<file path="config.mk">
export PLATFORM = ihp-sg13g2
export DESIGN_NAME = zipo_fetch_unit
export DESIGN_NICKNAME = d
export VERILOG_FILES = /design/src/rtl/zipo_fetch_unit_pkg.sv /design/src/rtl/zipo_sync_fifo.sv /design/src/rtl/zipo_fetch_unit.sv
export SDC_FILE = /design/constraint.sdc
export NUM_CORES = 1
export LEC_CHECK = 0
export BUFFER_PORTS_ARGS = -buffer_cell sg13g2_buf_2
export CAP_MARGIN = 20
export CORE_MARGIN = 20
export CORE_UTILIZATION = 58
export CTS_CLUSTER_DIAMETER = 150
export DETAILED_ROUTE_END_ITERATION = 6
export GPL_ROUTABILITY_DRIVEN = 0
export GPL_TIMING_DRIVEN = 0
export PLACE_DENSITY = 0.82
export SLEW_MARGIN = 10
export SYNTH_ARGS = -nofsm -noshare
export SYNTH_HDL_FRONTEND = slang
export SYNTH_SLANG_ARGS = --single-unit
</file>
<file path="constraint.sdc">
create_clock -name clk -period 2.2 [get_ports clk]
set_clock_uncertainty 0.1 [all_clocks]
set_input_delay 0.11 -clock clk [delete_from_list [all_inputs] [get_ports clk]]
set_output_delay 0.11 -clock clk [all_outputs]
set_load 0.02 [all_outputs]
</file>
<file path="src/rtl/zipo_fetch_unit_pkg.sv">
// zipo_fetch_unit_pkg: shared widths, PC step, reset PC and instruction-extraction helper for the fetch stage
`ifndef INITIAL_PC
`define INITIAL_PC 64'h0000_0000_0000_1000
`endif
package zipo_fetch_unit_pkg;
  localparam int RV_INSTR_W = 32;
  localparam int XLEN = 64;
  localparam int QENTRY_W = RV_INSTR_W + XLEN;
  localparam logic [XLEN-1:0] PC_INC = 64'd4;
  localparam logic [XLEN-1:0] DEFAULT_INITIAL_PC = `INITIAL_PC;
  function automatic logic [RV_INSTR_W-1:0] pick_instr(input logic [XLEN-1:0] pc, input logic [XLEN-1:0] word);
    return pc[2] ? word[63:32] : word[31:0];
  endfunction
endpackage

</file>
<file path="src/rtl/zipo_sync_fifo.sv">
// zipo_sync_fifo: synchronous FIFO with flush; head data reads as zero while empty
module zipo_sync_fifo #(
  parameter int W = 8,
  parameter int DEPTH = 4
) (
  input  logic                       clk,
  input  logic                       rst,
  input  logic                       flush,
  input  logic                       push,
  input  logic [W-1:0]               din,
  input  logic                       pop,
  output logic [W-1:0]               dout,
  output logic [$clog2(DEPTH+1)-1:0] count,
  output logic                       empty,
  output logic                       full
);
  localparam int AW = $clog2(DEPTH);
  localparam int CW = $clog2(DEPTH + 1);
  logic [W-1:0] mem [DEPTH];
  logic [AW-1:0] wr_ptr, rd_ptr;
  logic do_push, do_pop;
  assign empty = count == '0;
  assign full = count == CW'(DEPTH);
  assign do_pop = pop && !empty;
  assign do_push = push && (!full || do_pop);
  assign dout = empty ? '0 : mem[rd_ptr];
  // pointers and occupancy; flush behaves like reset
  always_ff @(posedge clk) begin
    if (rst || flush) begin
      wr_ptr <= '0;
      rd_ptr <= '0;
      count <= '0;
    end else begin
      if (do_push) wr_ptr <= (wr_ptr == AW'(DEPTH - 1)) ? '0 : wr_ptr + AW'(1);
      if (do_pop) rd_ptr <= (rd_ptr == AW'(DEPTH - 1)) ? '0 : rd_ptr + AW'(1);
      count <= count + CW'(do_push) - CW'(do_pop);
    end
  end
  // storage needs no reset: entries are only read while counted as valid
  always_ff @(posedge clk) begin
    if (do_push) mem[wr_ptr] <= din;
  end
endmodule

</file>
<file path="src/rtl/zipo_fetch_unit.sv">
// zipo_fetch_unit: in-order instruction fetch with slot-reserved queue and redirect flush
module zipo_fetch_unit
  import zipo_fetch_unit_pkg::*;
#(
  parameter logic [63:0] INITIAL_PC = DEFAULT_INITIAL_PC,
  parameter int QUEUE_DEPTH = 4,
  parameter int MAX_OUTSTANDING = 2
) (
  input  logic        clk,
  input  logic        rst,
  output logic        mem_req_valid,
  input  logic        mem_req_ready,
  output logic [63:0] mem_addr,
  input  logic        mem_resp_valid,
  input  logic [63:0] mem_rdata,
  output logic        out_valid,
  input  logic        out_ready,
  output logic [31:0] out_instr,
  output logic [63:0] out_pc,
  input  logic        redirect_valid,
  input  logic [63:0] redirect_pc
);
  localparam int QCW = $clog2(QUEUE_DEPTH + 1);
  localparam int OW = $clog2(MAX_OUTSTANDING + 1);
  logic [XLEN-1:0] fetch_pc, flight_pc;
  logic [OW-1:0] outstanding, drop_count, f_count;
  logic [QCW-1:0] q_count;
  logic [QENTRY_W-1:0] q_head;
  logic accept, resp_keep, q_empty, q_full, f_empty, f_full;
  logic unused_bits;
  assign unused_bits = ^{f_count, f_empty, f_full, q_full, redirect_pc[1:0]};
  assign mem_req_valid = !rst && !redirect_valid && int'(outstanding) < MAX_OUTSTANDING
                         && int'(q_count) + int'(outstanding) < QUEUE_DEPTH;
  assign mem_addr = {fetch_pc[XLEN-1:3], 3'b000};
  assign accept = mem_req_valid && mem_req_ready;
  assign resp_keep = mem_resp_valid && drop_count == '0;
  assign out_valid = !q_empty;
  assign {out_instr, out_pc} = q_head;
  // fetch PC, request accounting and stale-response drop counter
  always_ff @(posedge clk) begin
    if (rst) begin
      fetch_pc <= {INITIAL_PC[XLEN-1:2], 2'b00};
      outstanding <= '0;
      drop_count <= '0;
    end else if (redirect_valid) begin
      fetch_pc <= {redirect_pc[XLEN-1:2], 2'b00};
      outstanding <= outstanding - OW'(mem_resp_valid);
      drop_count <= outstanding - OW'(mem_resp_valid);
    end else begin
      if (accept) fetch_pc <= fetch_pc + PC_INC;
      outstanding <= outstanding + OW'(accept) - OW'(mem_resp_valid);
      if (mem_resp_valid && drop_count != '0) drop_count <= drop_count - OW'(1);
    end
  end
  zipo_sync_fifo #(.W(XLEN), .DEPTH(MAX_OUTSTANDING)) u_flight (
    .clk(clk), .rst(rst), .flush(redirect_valid),
    .push(accept), .din(fetch_pc), .pop(resp_keep), .dout(flight_pc),
    .count(f_count), .empty(f_empty), .full(f_full)
  );
  zipo_sync_fifo #(.W(QENTRY_W), .DEPTH(QUEUE_DEPTH)) u_queue (
    .clk(clk), .rst(rst), .flush(redirect_valid),
    .push(resp_keep && !redirect_valid), .din({pick_instr(flight_pc, mem_rdata), flight_pc}),
    .pop(out_ready), .dout(q_head),
    .count(q_count), .empty(q_empty), .full(q_full)
  );
endmodule

</file>
==> results.txt, run 1 <==
----------------------------------------------------
[Worst setup path]
  Worst-path maximum fanout ... 8
  Sort of element at the start of the critical path ... flip-flop
  Startpoint-to-endpoint class of the critical path ... flip-flop to flip-flop
  Ordered list of cells on the worst path ... buf_2, nand3_1, nand4_1, buf_2, buf_8, buf_2, buf_4, buf_2, buf_8, buf_2, a22oi_1, dlygate4sd3_1, nand2b_1
  Crit path max-delay cell type ... dlygate4sd3_1
  Most repeated library cell on the critical path ... buf_2
  Required @ worst endpoint ... approximately 2.3 ns
  Arrival time of data at the critical path endpoint ... roughly 2.2 ns
  Peak per-stage delay on the critical path ... just under 0.4 ns
  Kind of end point of the critical path ... flip-flop

[Power and ir drop]
  Worst supply voltage drop on vdd ... between 10 and 15 mV
  Pwr Total ... 0.02684 W
  Static leakage power ... between 1500 and 2000 nW
  PwrDens ... around 400 nW/µm²

[Min path]
  Path category of the worst min-delay check ... input port to flip-flop

[Synthesis]
  Area leader, netlist ... dfrbpq_1
  Distinct cell type count of the synthesized netlist ... between 40 and 50
  Most used standard cell by instance count after synthesis ... dfrbpq_1
  Top flip-flop cell by instance count after synthesis ... dfrbpq_1
  Post-Synthesis Cells ... approximately 2700
  Number of synthesis warnings ... 1
  Area fraction of the dominant cell type after synthesis ... approximately 54%
  Number of synthesized register bits ... 580
  Post-synth top cells ... dfrbpq_1, nand2_1, o21ai_1, mux2_1, buf_1
  Top post-synthesis cells by area ... dfrbpq_1, o21ai_1, mux2_1, nand2_1, mux4_1
  Proportion of synthesized chip area in sequential cells ... between 50% and 60%
  Post-synthesis instance area ... 52510 µm²
  Avg Inst Size Synth ... roughly 20 µm²

[Clock tree]
  Clock Tree Root ... buf_16
  Maximum clock path buffer count ... 3
  Deepest level of the CTS H-tree ... 4
  Number of buffers created by CTS ... 90
  Clock input transition at the sequential cells of the worst setup and hold paths ... about 0.030 ns
  Clock latency at the later pin of the worst-skew pair ... between 0.3 and 0.4 ns
  Clock tree from TritonCTS ... built
  Num Clock Sinks ... 580

[Placement]
  Dpl cell area ... between 60000 and 70000 µm²
  I/O Buffers ... roughly 280
  Detailed placer's ending HPWL ... ~94000 µm
  Post-Place Setup Slack ... -0.1308 ns
  Number of cells in the design after placement ... ~3700

[Route]
  Wire length on Metal2 ... ~64000 µm
  Wire length after detailed routing ... 126100 µm
  Vias after detailed routing ... roughly 24000
  First drt pass iteration count ... 5
  Average wire per cell in the routed design ... roughly 32 µm
  Detail Route Metal4 WL ... ~9100 µm
  Violation count after the first detailed-routing iteration ... between 1500 and 2000
  Post-route ant nets ... 0
  Wire length on Metal3 ... around 53000 µm
  Drc violations ... 0
  Via density per instance ... approximately 6.1

[STA]
  Number of hold-slack violations in the final timing report ... 0
  Final setup TNS ... 0 ns
  Worst slew pin tran ... about 0.46 ns
  Final critical-path setup slack ... approximately 0.08 ns
  Count of pins over their slew limit ... 0
  Remaining max-slew budget at the tightest pin ... around 82%
  Final setup violation count ... 0
  Achievable frequency ... 471.5 MHz
  Pins over their fanout limit ... 1
  Post-route minimum period ... 2.121 ns
  Final period utilization ... between 90% and 100%

[Cells and area]
  Fraction of layout instances using a drive strength above 1 ... about 17%
  Combined area of the multi-input logic cells ... approximately 20000 µm²
  Antenna Cells ... 0
  Number of filler cells placed in the layout ... roughly 3400
  Final Non-Filler Cells ... just under 4000
  Post-route standard cell area excluding fillers ... 67250 µm²
  Relative area change from synthesis to final layout ... 28.07%
  Area of all sequential standard cells ... ~28000 µm²
  Final layout net count ... a little over 4000

[Run status]
  Violations in the final reports ... max-fanout violations
  Outcome ... finished with violations

[Die]
  Initial Util ... 59.27%
  Area inside the core boundary ... between 80000 and 90000 µm²
  Die Footprint ... ~120000 µm²
  Y dimension of the die ... 340.9 µm
  Width of the die ... around 340 µm
  # IOs ... roughly 300
  Placement Rows ... 78
  Tap cell instance count ... 0

[Global routing]
  Wire length of the first global-routing pass ... around 190000 µm
  Maximum number of pins on one net before global-route repair ... 17
  Global-route usage over all layers ... 13.62%
  Grt ovf ... 0
  Antenna violations before repair ... 0
  Via count of the first global-routing pass ... around 24000

[Flow run]
  Max-cap viol count ... 0

----------------------------------------------------
[through the flow]
stage	hold slack, ns	util [%]
2_1_floorplan	0.1035	-
3_3_place_gp	0.1709	66.95
3_5_place_dp	0.1751	68.34
4_1_cts	0.003941	75.60
5_1_grt	-0.002349	75.90
6_report	0.05457	75.90
[cells by family (layout without fill, tap and decap cells)]
group | Yosys count | count (layout) | share of synthesized area, %
AND/OR/NAND/NOR | 841 | 841 | 13.28
flip-flops | 580 | 580 | 54.11
AO/OA/AOI/OAI | 550 | 550 | 9.715
buffers and inverters | 370 | 1056 | 8.173
multiplexers | 296 | 296 | 13.81
XOR/XNOR | 32 | 32 | 0.8846
other | 2 | 585 | 0.02764
[flip-flops by register name (all words and copies together) (netlist names), named ones only]
register / count
u_flight.rd_ptr: 1
outstanding: 2
u_flight.wr_ptr: 1
u_queue.count: 3
fetch_pc: 62
u_queue.wr_ptr: 2
u_queue.mem: 376
u_queue.rd_ptr: 2
u_flight.count: 2
drop_count: 2
u_flight.mem: 124
[cells in the final DEF, fill, tap and decap left out, types with 11 or more instances in the layout]
cell type      instances
dfrbpq_1             580
tiehi                580
nand2_1              495
o21ai_1              421
buf_2                380
buf_1                290
mux2_1               200
dlygate4sd3_1        126
nor2b_1              110
buf_16               101
buf_4                 95
mux4_1                94
a21oi_1               82
nor2_1                48
buf_8                 45
and2_1                45
nand3_1               38
a22oi_1               26
nand4_1               18
xor2_1                18
inv_1                 15
xnor2_1               14
and3_1                11
or2_1                 11
[worst max-delay path, delay by kind of cell (launching register included)]
family / cells / cell delay, ns
AO/OA/AOI/OAI: 1 / 0.07
flip-flops: 1 / 0.17
AND/OR/NAND/NOR: 3 / 0.29
buffers and inverters: 9 / 1.38
[layer usage]
layer	GRT usage, %	part of all wire [%]	vias up
Metal1	-	-	11640
Metal2	34.18	51	11230
Metal3	20.60	42	1040
Metal4	1.228	7.2	14
Metal5	0	0.053	-
[path summary, 6_finish.rpt]
check | from | to | slack [ns] | depth (start not counted)
min reg2reg | u_queue.mem[1][41] | u_queue.mem[1][41] | 0.18 | 2
min | mem_rdata[0] | u_queue.mem[0][64] | 0.05 | 3
max | u_queue.count[1] | fetch_pc[48] | 0.08 | 13
max reg2reg | u_queue.count[1] | fetch_pc[48] | 0.08 | 13
[power breakdown]
group | switching [W] | internal (W)
Clock | 0.00318 | 0.00640
Sequential | 0.000235 | 0.0151
Combinational | 0.000938 | 0.000962
Total | 0.00436 | 0.0225
[timing repair]
item / CTS / global route
gates resized for setup: 23 / 36
setup endpoints to repair: 102 / 162
pin swaps: 0 / 2
hold endpoints to repair: 162 / 16
hold buffers: 120 / 7
cloned: 0 / 0
setup buffers: 0 / 4
[final cells by class]
cell class | count | share of cell area [%]
clock buffer | 97 | 6.543
tie | 585 | 6.314
inverter | 18 | 0.1592
buffer | 351 | 6.217
sequential | 580 | 42.25
clock inverter | 1 | 0.01619
timing repair buffer | 589 | 8.998
multi-input combinational | 1719 | 29.50
Power figures use the tool's default switching activity.
==> run 2: changes to the inputs <==
--- a/config.mk
+++ b/config.mk
@@ -13,7 +13,7 @@
 export DETAILED_ROUTE_END_ITERATION = 6
 export GPL_ROUTABILITY_DRIVEN = 0
 export GPL_TIMING_DRIVEN = 0
-export PLACE_DENSITY = 0.82
+export PLACE_DENSITY = 0.84
 export SLEW_MARGIN = 10
 export SYNTH_ARGS = -nofsm -noshare
 export SYNTH_HDL_FRONTEND = slang
==> run 2 against run 1 <==
Against the previous run:
- the run still ends with max-fanout violations unresolved
- sequential power about the same
- die area unchanged
- register-to-register slack got worse by 0.02 ns
- maximum frequency decreased by 0.89%
- highest routed layer unchanged
- critical path type unchanged
- global-route usage decreased by 0.097 points
- sequential cell count unchanged
==> results.txt, run 2 (synthesis results as in run 1) <==
----------------------------------------------------
[Route]
  Wire length on Metal3 ... 52410 µm (was 52710 µm)
  Violation count after the first detailed-routing iteration ... 1835 (was 1625)
  Post-route ant nets ... 0 (unchanged)
  Wire length after detailed routing ... 125100 µm (was 126100 µm)
  Average wire per cell in the routed design ... 31.77 µm (was 32.00 µm)
  Drc violations ... 0 (unchanged)
  Vias after detailed routing ... 23870 (was 23920)
  Detail Route Metal4 WL ... 8953 µm (was 9108 µm)
  First drt pass iteration count ... 5 (unchanged)
  Via density per instance ... 6.060 (was 6.072)
  Wire length on Metal2 ... 63530 µm (was 64180 µm)

[Die]
  Placement Rows ... 78 (unchanged)
  Y dimension of the die ... 340.9 µm (unchanged)
  # IOs ... 296 (unchanged)
  Area inside the core boundary ... 88590 µm² (unchanged)
  Initial Util ... 59.27% (unchanged)
  Die Footprint ... 116200 µm² (unchanged)
  Width of the die ... 340.9 µm (unchanged)
  Tap cell instance count ... 0 (unchanged)

[Worst setup path]
  Startpoint-to-endpoint class of the critical path ... flip-flop to flip-flop (unchanged)
  Required @ worst endpoint ... 2.30 ns (was 2.31 ns)
  Sort of element at the start of the critical path ... flip-flop (unchanged)
  Arrival time of data at the critical path endpoint ... 2.24 ns (was 2.23 ns)
  Kind of end point of the critical path ... flip-flop (unchanged)
  Worst-path maximum fanout ... 8 (unchanged)

[Power and ir drop]
  Sw Pwr ... 0.004389 W (was 0.004355 W)
  Worst supply voltage drop on vdd ... 6.139 mV (was 13.00 mV)
  Proportion of power drawn by combinational gates ... 7.0% (was 7.1%)
  Pwr Total ... 0.02688 W (was 0.02684 W)
  Sequential power share ... 57.2% (about the same)
  Static leakage power ... 1893 nW (was 1901 nW)
  Switching Fraction ... 16.33% (was 16.22%)
  PwrDens ... 399.8 nW/µm² (was 399.2 nW/µm²)
  Cell-internal power ... 0.02249 W (about the same)
  Clk pwr share ... 35.8% (was 35.7%)

[Clock tree]
  Clock input transition at the sequential cells of the worst setup and hold paths ... 0.02 ns (was 0.03 ns)
  Clock tree from TritonCTS ... built (unchanged)
  Maximum clock path buffer count ... 3 (unchanged)
  Deepest level of the CTS H-tree ... 4 (unchanged)
  Number of buffers created by CTS ... 90 (unchanged)
  Num Clock Sinks ... 580 (unchanged)
  Clock Tree Root ... buf_16 (unchanged)
  Clock latency at the later pin of the worst-skew pair ... 0.34 ns (was 0.33 ns)

[Placement]
  Number of cells in the design after placement ... 3713 (was 3707)
  I/O Buffers ... 284 (unchanged)
  Detailed placer's ending HPWL ... 89410 µm (was 93640 µm)

[Run status]
  Outcome ... finished with violations (unchanged)
  Violations in the final reports ... max-fanout violations (unchanged)

[STA]
  Final setup violation count ... 0 (unchanged)
  Achievable frequency ... 467.3 MHz (was 471.5 MHz)
  Post-route minimum period ... 2.140 ns (was 2.121 ns)
  Worst slew pin tran ... 0.4384 ns (was 0.4556 ns)
  Number of hold-slack violations in the final timing report ... 0 (unchanged)
  Remaining max-slew budget at the tightest pin ... 82.52% (was 81.83%)
  Final period utilization ... 97.28% (was 96.41%)
  Count of pins over their slew limit ... 0 (unchanged)
  Pins over their fanout limit ... 1 (unchanged)

[Global routing]
  Antenna violations before repair ... 0 (unchanged)
  Wire length of the first global-routing pass ... 182200 µm (was 185300 µm)
  Maximum number of pins on one net before global-route repair ... 17 (unchanged)
  Global-route usage over all layers ... 13.53% (was 13.62%)
  Via count of the first global-routing pass ... 23650 (was 24200)
  Grt ovf ... 0 (unchanged)

[Cells and area]
  Final core area utilization ... 75.88% (was 75.90%)
  Final layout net count ... 4066 (was 4068)
  Relative area change from synthesis to final layout ... 28.02% (was 28.07%)
  Largest reg by FF count ... u_queue.mem (unchanged)
  Largest registers ... u_queue.mem: 376 flops, u_flight.mem: 124 flops, fetch_pc: 62 flops (unchanged)
  Antenna Cells ... 0 (unchanged)
  Leading cell types in the layout, fill and taps excluded ... dfrbpq_1, tiehi, nand2_1 (unchanged)
  Fraction of layout instances using a drive strength above 1 ... 16.63% (was 16.70%)
  Final Non-Filler Cells ... 3938 (was 3940)
  Max FFs per register ... 376 (unchanged)

[Flow run]
  Max-cap viol count ... 0 (unchanged)

[Min path]
  Path category of the worst min-delay check ... input port to flip-flop (unchanged)

----------------------------------------------------
run 2: cell types whose count changed in the layout (fill, tap and decap cells not counted):
| cell | before | now |
|---|---|---|
| nor2b_1 | 110 | 112 |
| buf_4 | 95 | 94 |
| a21oi_1 | 82 | 78 |
| a21oi_2 | 9 | 13 |
| dlygate4sd3_1 | 126 | 125 |
| nor2b_2 | 2 | 0 |
| buf_2 | 380 | 376 |
| buf_1 | 290 | 294 |
run 2: routing by layer:
layer / GRT usage, % / up-vias / part of all wire, %
Metal3: 20.37 / 1091 / 42
Metal5: 0 / - / 0.17
Metal2: 34.24 / 11110 / 51
Metal1: - / 11640 / -
Metal4: 1.013 / 28 / 7.2
run 2: critical path, stage by stage, from the launching register on:
cell and delay, ns:
dfrbpq_1 0.17, buf_2 0.14, mux2_1 0.20, and2_1 0.17, buf_2 0.15, buf_1 0.14
buf_1 0.19, and2_1 0.15, a21oi_2 0.07, dlygate4sd3_1 0.44, o21ai_1 0.10
run 2: final cells by class:
type / count / area, µm²
sequential: 580 / 28410
buffer: 351 / 4180
multi-input combinational: 1719 / 19850
tie: 585 / 4246
clock inverter: 1 / 10.89
inverter: 18 / 107.1
clock buffer: 97 / 4400
timing repair buffer: 587 / 6013
fill: 3385 / 21370
run 2: final timing paths:
path / endpoint / slack [ns] / cells past startpoint / startpoint
max: u_queue.mem[3][86] / 0.06 / 10 / flip-flop
min: u_queue.mem[0][77] / 0.03 / 4 / mem_rdata[45]
max reg2reg: u_queue.mem[3][86] / 0.06 / 10 / flip-flop
min reg2reg: u_queue.mem[2][37] / 0.18 / 2 / u_queue.mem[2][37]
run 2: stage by stage:
| step | hold WS (ns) | area (µm²) | worst slack, ns | TNS [ns] |
|---|---|---|---|---|
| after floorplan | 0.1035 | 56740 | 0.6105 | 0 |
| after global placement | 0.1709 | 59310 | 0.3140 | 0 |
| after detailed placement | 0.1704 | 60580 | -0.1044 | -2.572 |
| after CTS | 0.001377 | 67010 | 0.008958 | 0 |
| after global routing | 0.02393 | 67220 | -0.03885 | -0.08742 |
| final | 0.03179 | 67220 | 0.05993 | 0 |
run 2: what timing repair did:
action / in CTS / in global routing
gates resized for setup: 24 / 31
setup endpoints to repair: 142 / 138
setup buffers: 0 / 3
hold endpoints to repair: 169 / 15
hold buffers: 119 / 6
pin swaps: 1 / 1
run 2: power groups by stage:
stage / clock (W) / sequential, W / combinational, W
final: 0.00963 / 0.0154 / 0.00189
after global routing: 0.0100 / 0.0154 / 0.00204
after CTS: 0.00962 / 0.0154 / 0.00181
after detailed placement: 0 / 0.0155 / 0.00166
after global placement: 0 / 0.0154 / 0.00157
after floorplan: 0 / 0.0154 / 0.00119
==> run 3: changes to the inputs <==
--- a/config.mk
+++ b/config.mk
@@ -8,12 +8,12 @@
 export BUFFER_PORTS_ARGS = -buffer_cell sg13g2_buf_2
 export CAP_MARGIN = 20
 export CORE_MARGIN = 20
-export CORE_UTILIZATION = 58
+export CORE_UTILIZATION = 45
 export CTS_CLUSTER_DIAMETER = 150
 export DETAILED_ROUTE_END_ITERATION = 6
 export GPL_ROUTABILITY_DRIVEN = 0
 export GPL_TIMING_DRIVEN = 0
-export PLACE_DENSITY = 0.84
+export PLACE_DENSITY = 0.68
 export SLEW_MARGIN = 10
 export SYNTH_ARGS = -nofsm -noshare
 export SYNTH_HDL_FRONTEND = slang
==> run 3 against run 2 <==
Against the previous run:
- the flow still finishes with violations (max-fanout violations)
- critical path depth decreased by 4
- final cell count increased by 0.20%
- non-clock buffer count increased by 8
- sequential share of layout area decreased by 0.094 points
- sequential cell count unchanged
- register-to-register slack improved by 0.10 ns
- sequential power about the same
- power decreased by 0.20%
- design area increased by 0.22%
- maximum frequency increased by 1.3%
- clock power about the same
- largest power group unchanged
==> results.txt, run 3 (synthesis results as in run 1) <==
----------------------------------------------------
[Run status]
  Outcome ... finished with violations (unchanged)
  Violations in the final reports ... max-fanout violations (unchanged)

[Route]
  Post-route ant nets ... 0 (unchanged)
  Detail Route Metal4 WL ... 3755 µm (was 8953 µm)
  Average wire per cell in the routed design ... 31.25 µm (was 31.77 µm)
  Vias after detailed routing ... 22420 (was 23870)
  Wire length on Metal3 ... 55570 µm (was 52410 µm)
  First drt pass iteration count ... 5 (unchanged)
  Violation count after the first detailed-routing iteration ... 1063 (was 1835)
  Via density per instance ... 5.682 (was 6.060)
  Wire length after detailed routing ... 123300 µm (was 125100 µm)
  Wire length on Metal2 ... 63890 µm (was 63530 µm)
  Drc violations ... 0 (unchanged)

[Clock tree]
  Deepest level of the CTS H-tree ... 4 (unchanged)
  Clock Tree Root ... buf_16 (unchanged)
  Clock input transition at the sequential cells of the worst setup and hold paths ... 0.03 ns (was 0.02 ns)
  Maximum clock path buffer count ... 3 (unchanged)
  Num Clock Sinks ... 580 (unchanged)
  Clock latency at the later pin of the worst-skew pair ... 0.35 ns (was 0.34 ns)
  Clock tree from TritonCTS ... built (unchanged)
  Number of buffers created by CTS ... 90 (unchanged)

[Global routing]
  Grt ovf ... 0 (unchanged)
  Via count of the first global-routing pass ... 23550 (was 23650)
  GRT Max-Usage Layer ... Metal2 (unchanged)
  Metal2 track utilization from global routing ... 26.18% (was 34.24%)
  Antenna violations before repair ... 0 (unchanged)
  Global-route usage over all layers ... 10.88% (was 13.53%)
  GR Util Metal4 ... 0.2631% (was 1.013%)
  Maximum number of pins on one net before global-route repair ... 17 (unchanged)
  Metal3 demand-to-capacity share in global routing ... 17.85% (was 20.37%)
  Wire length of the first global-routing pass ... 180200 µm (was 182200 µm)

[Min path]
  Path category of the worst min-delay check ... input port to flip-flop (unchanged)
  Hold path startpoint ... mem_req_ready (was mem_rdata[45])

[STA]
  Final period utilization ... 96.01% (was 97.28%)
  Pins over their fanout limit ... 1 (unchanged)
  Post-route minimum period ... 2.112 ns (was 2.140 ns)
  Number of hold-slack violations in the final timing report ... 0 (unchanged)
  Count of pins over their slew limit ... 0 (unchanged)
  Remaining max-slew budget at the tightest pin ... 82.26% (was 82.52%)
  Worst slew pin tran ... 0.4449 ns (was 0.4384 ns)
  Achievable frequency ... 473.4 MHz (was 467.3 MHz)
  Hold slack final ... 0.06395 ns (was 0.03179 ns)
  Final setup violation count ... 0 (unchanged)
  Final critical-path setup slack ... 0.08781 ns (was 0.05993 ns)

[Cells and area]
  Antenna Cells ... 0 (unchanged)
  Final layout net count ... 4074 (was 4066)
  Relative area change from synthesis to final layout ... 28.31% (was 28.02%)
  Area of all sequential standard cells ... 28410 µm² (unchanged)
  Fraction of layout instances using a drive strength above 1 ... 16.78% (was 16.63%)
  Leading cell types in the layout, fill and taps excluded ... dfrbpq_1, tiehi, nand2_1 (unchanged)
  Post-route standard cell area excluding fillers ... 67370 µm² (was 67220 µm²)
  Largest registers ... u_queue.mem: 376 flops, u_flight.mem: 124 flops, fetch_pc: 62 flops (unchanged)
  Max FFs per register ... 376 (unchanged)
  Final core area utilization ... 58.68% (was 75.88%)
  Combined area of the multi-input logic cells ... 19850 µm² (about the same)
  Number of filler cells placed in the layout ... 5838 (was 3385)
  Largest reg by FF count ... u_queue.mem (unchanged)

[Worst setup path]
  Sort of element at the start of the critical path ... flip-flop (unchanged)
  Kind of end point of the critical path ... output port (was flip-flop)
  Worst-path maximum fanout ... 8 (unchanged)
  Reg-to-reg startpoint ... drop_count[1]
  Startpoint-to-endpoint class of the critical path ... flip-flop to output port (was flip-flop to flip-flop)
  Arrival time of data at the critical path endpoint ... 1.90 ns (was 2.24 ns)
  Required @ worst endpoint ... 1.99 ns (was 2.30 ns)

[Die]
  Tap cell instance count ... 0 (unchanged)
  # IOs ... 296 (unchanged)
  Width of the die ... 381.6 µm (was 340.9 µm)
  Die Footprint ... 145600 µm² (was 116200 µm²)
  Area inside the core boundary ... 114800 µm² (was 88590 µm²)
  Y dimension of the die ... 381.6 µm (was 340.9 µm)
  Initial Util ... 45.73% (was 59.27%)
  Placement Rows ... 89 (was 78)

[Flow run]
  Max-cap viol count ... 0 (unchanged)

[Power and ir drop]
  Static leakage power ... 3447 nW (was 1893 nW)
  Pwr Total ... 0.02682 W (was 0.02688 W)
  Worst supply voltage drop on vdd ... 12.97 mV (was 6.139 mV)
  PwrDens ... 398.1 nW/µm² (was 399.8 nW/µm²)

[Placement]
  Dpl cell area ... 60580 µm² (unchanged)
  Post-Place Setup Slack ... -0.3292 ns (was -0.1044 ns)
  I/O Buffers ... 284 (unchanged)
  Detailed placer's ending HPWL ... 95480 µm (was 89410 µm)

----------------------------------------------------
[run 3: critical path, stage by stage (launching register included)]
cell and delay, ns:
dfrbpq_1 0.16, buf_1 0.16, buf_1 0.20, buf_1 0.40, mux4_1 0.28, nor2b_1 0.20
buf_2 0.16
[run 3: layer usage]
layer	vias to the layer above	part of all wire [%]
Metal3	454	45
Metal2	10310	52
Metal5	-	0.070
Metal1	11650	-
Metal4	12	3.0
[run 3: report_power, final]
part | internal (W) | switching (W)
combinational | 0.000967 | 0.000869
clock | 0.00640 | 0.00325
sequential | 0.0151 | 0.000211
[run 3: stage by stage]
step | TNS, ns | instances
floorplan | 0 | 3254
global placement | 0 | 3538
detailed placement | -15.04 | 3713
CTS | 0 | 3944
global route | -0.002548 | 3946
finish | 0 | 3946
[run 3: layout make-up]
type	instances	area share [%]
clock inverters	1	0.01616
repair buffers	594	9.146
clock buffers	97	6.531
multi-input cells	1719	29.46
tie cells	585	6.302
inverters	18	0.1589
flip-flops and latches	580	42.17
plain buffers	352	6.213
[run 3: path summary, 6_finish.rpt]
kind	end	slack (ns)	cells after the start
min reg2reg	u_queue.mem[1][57]	0.18	2
max	out_pc[39]	0.09	6
min	u_flight.wr_ptr	0.06	6
max reg2reg	u_queue.mem[3][67]	0.16	12
[run 3: timing repair]
action | 4_1_cts | 5_1_grt
hold buffers | 133 | 0
setup buffers | 0 | 2
hold endpoints to repair | 199 | 0
gates resized for setup | 36 | 28
pin swaps | 0 | 1
endpoints found under the setup margin | 143 | 164
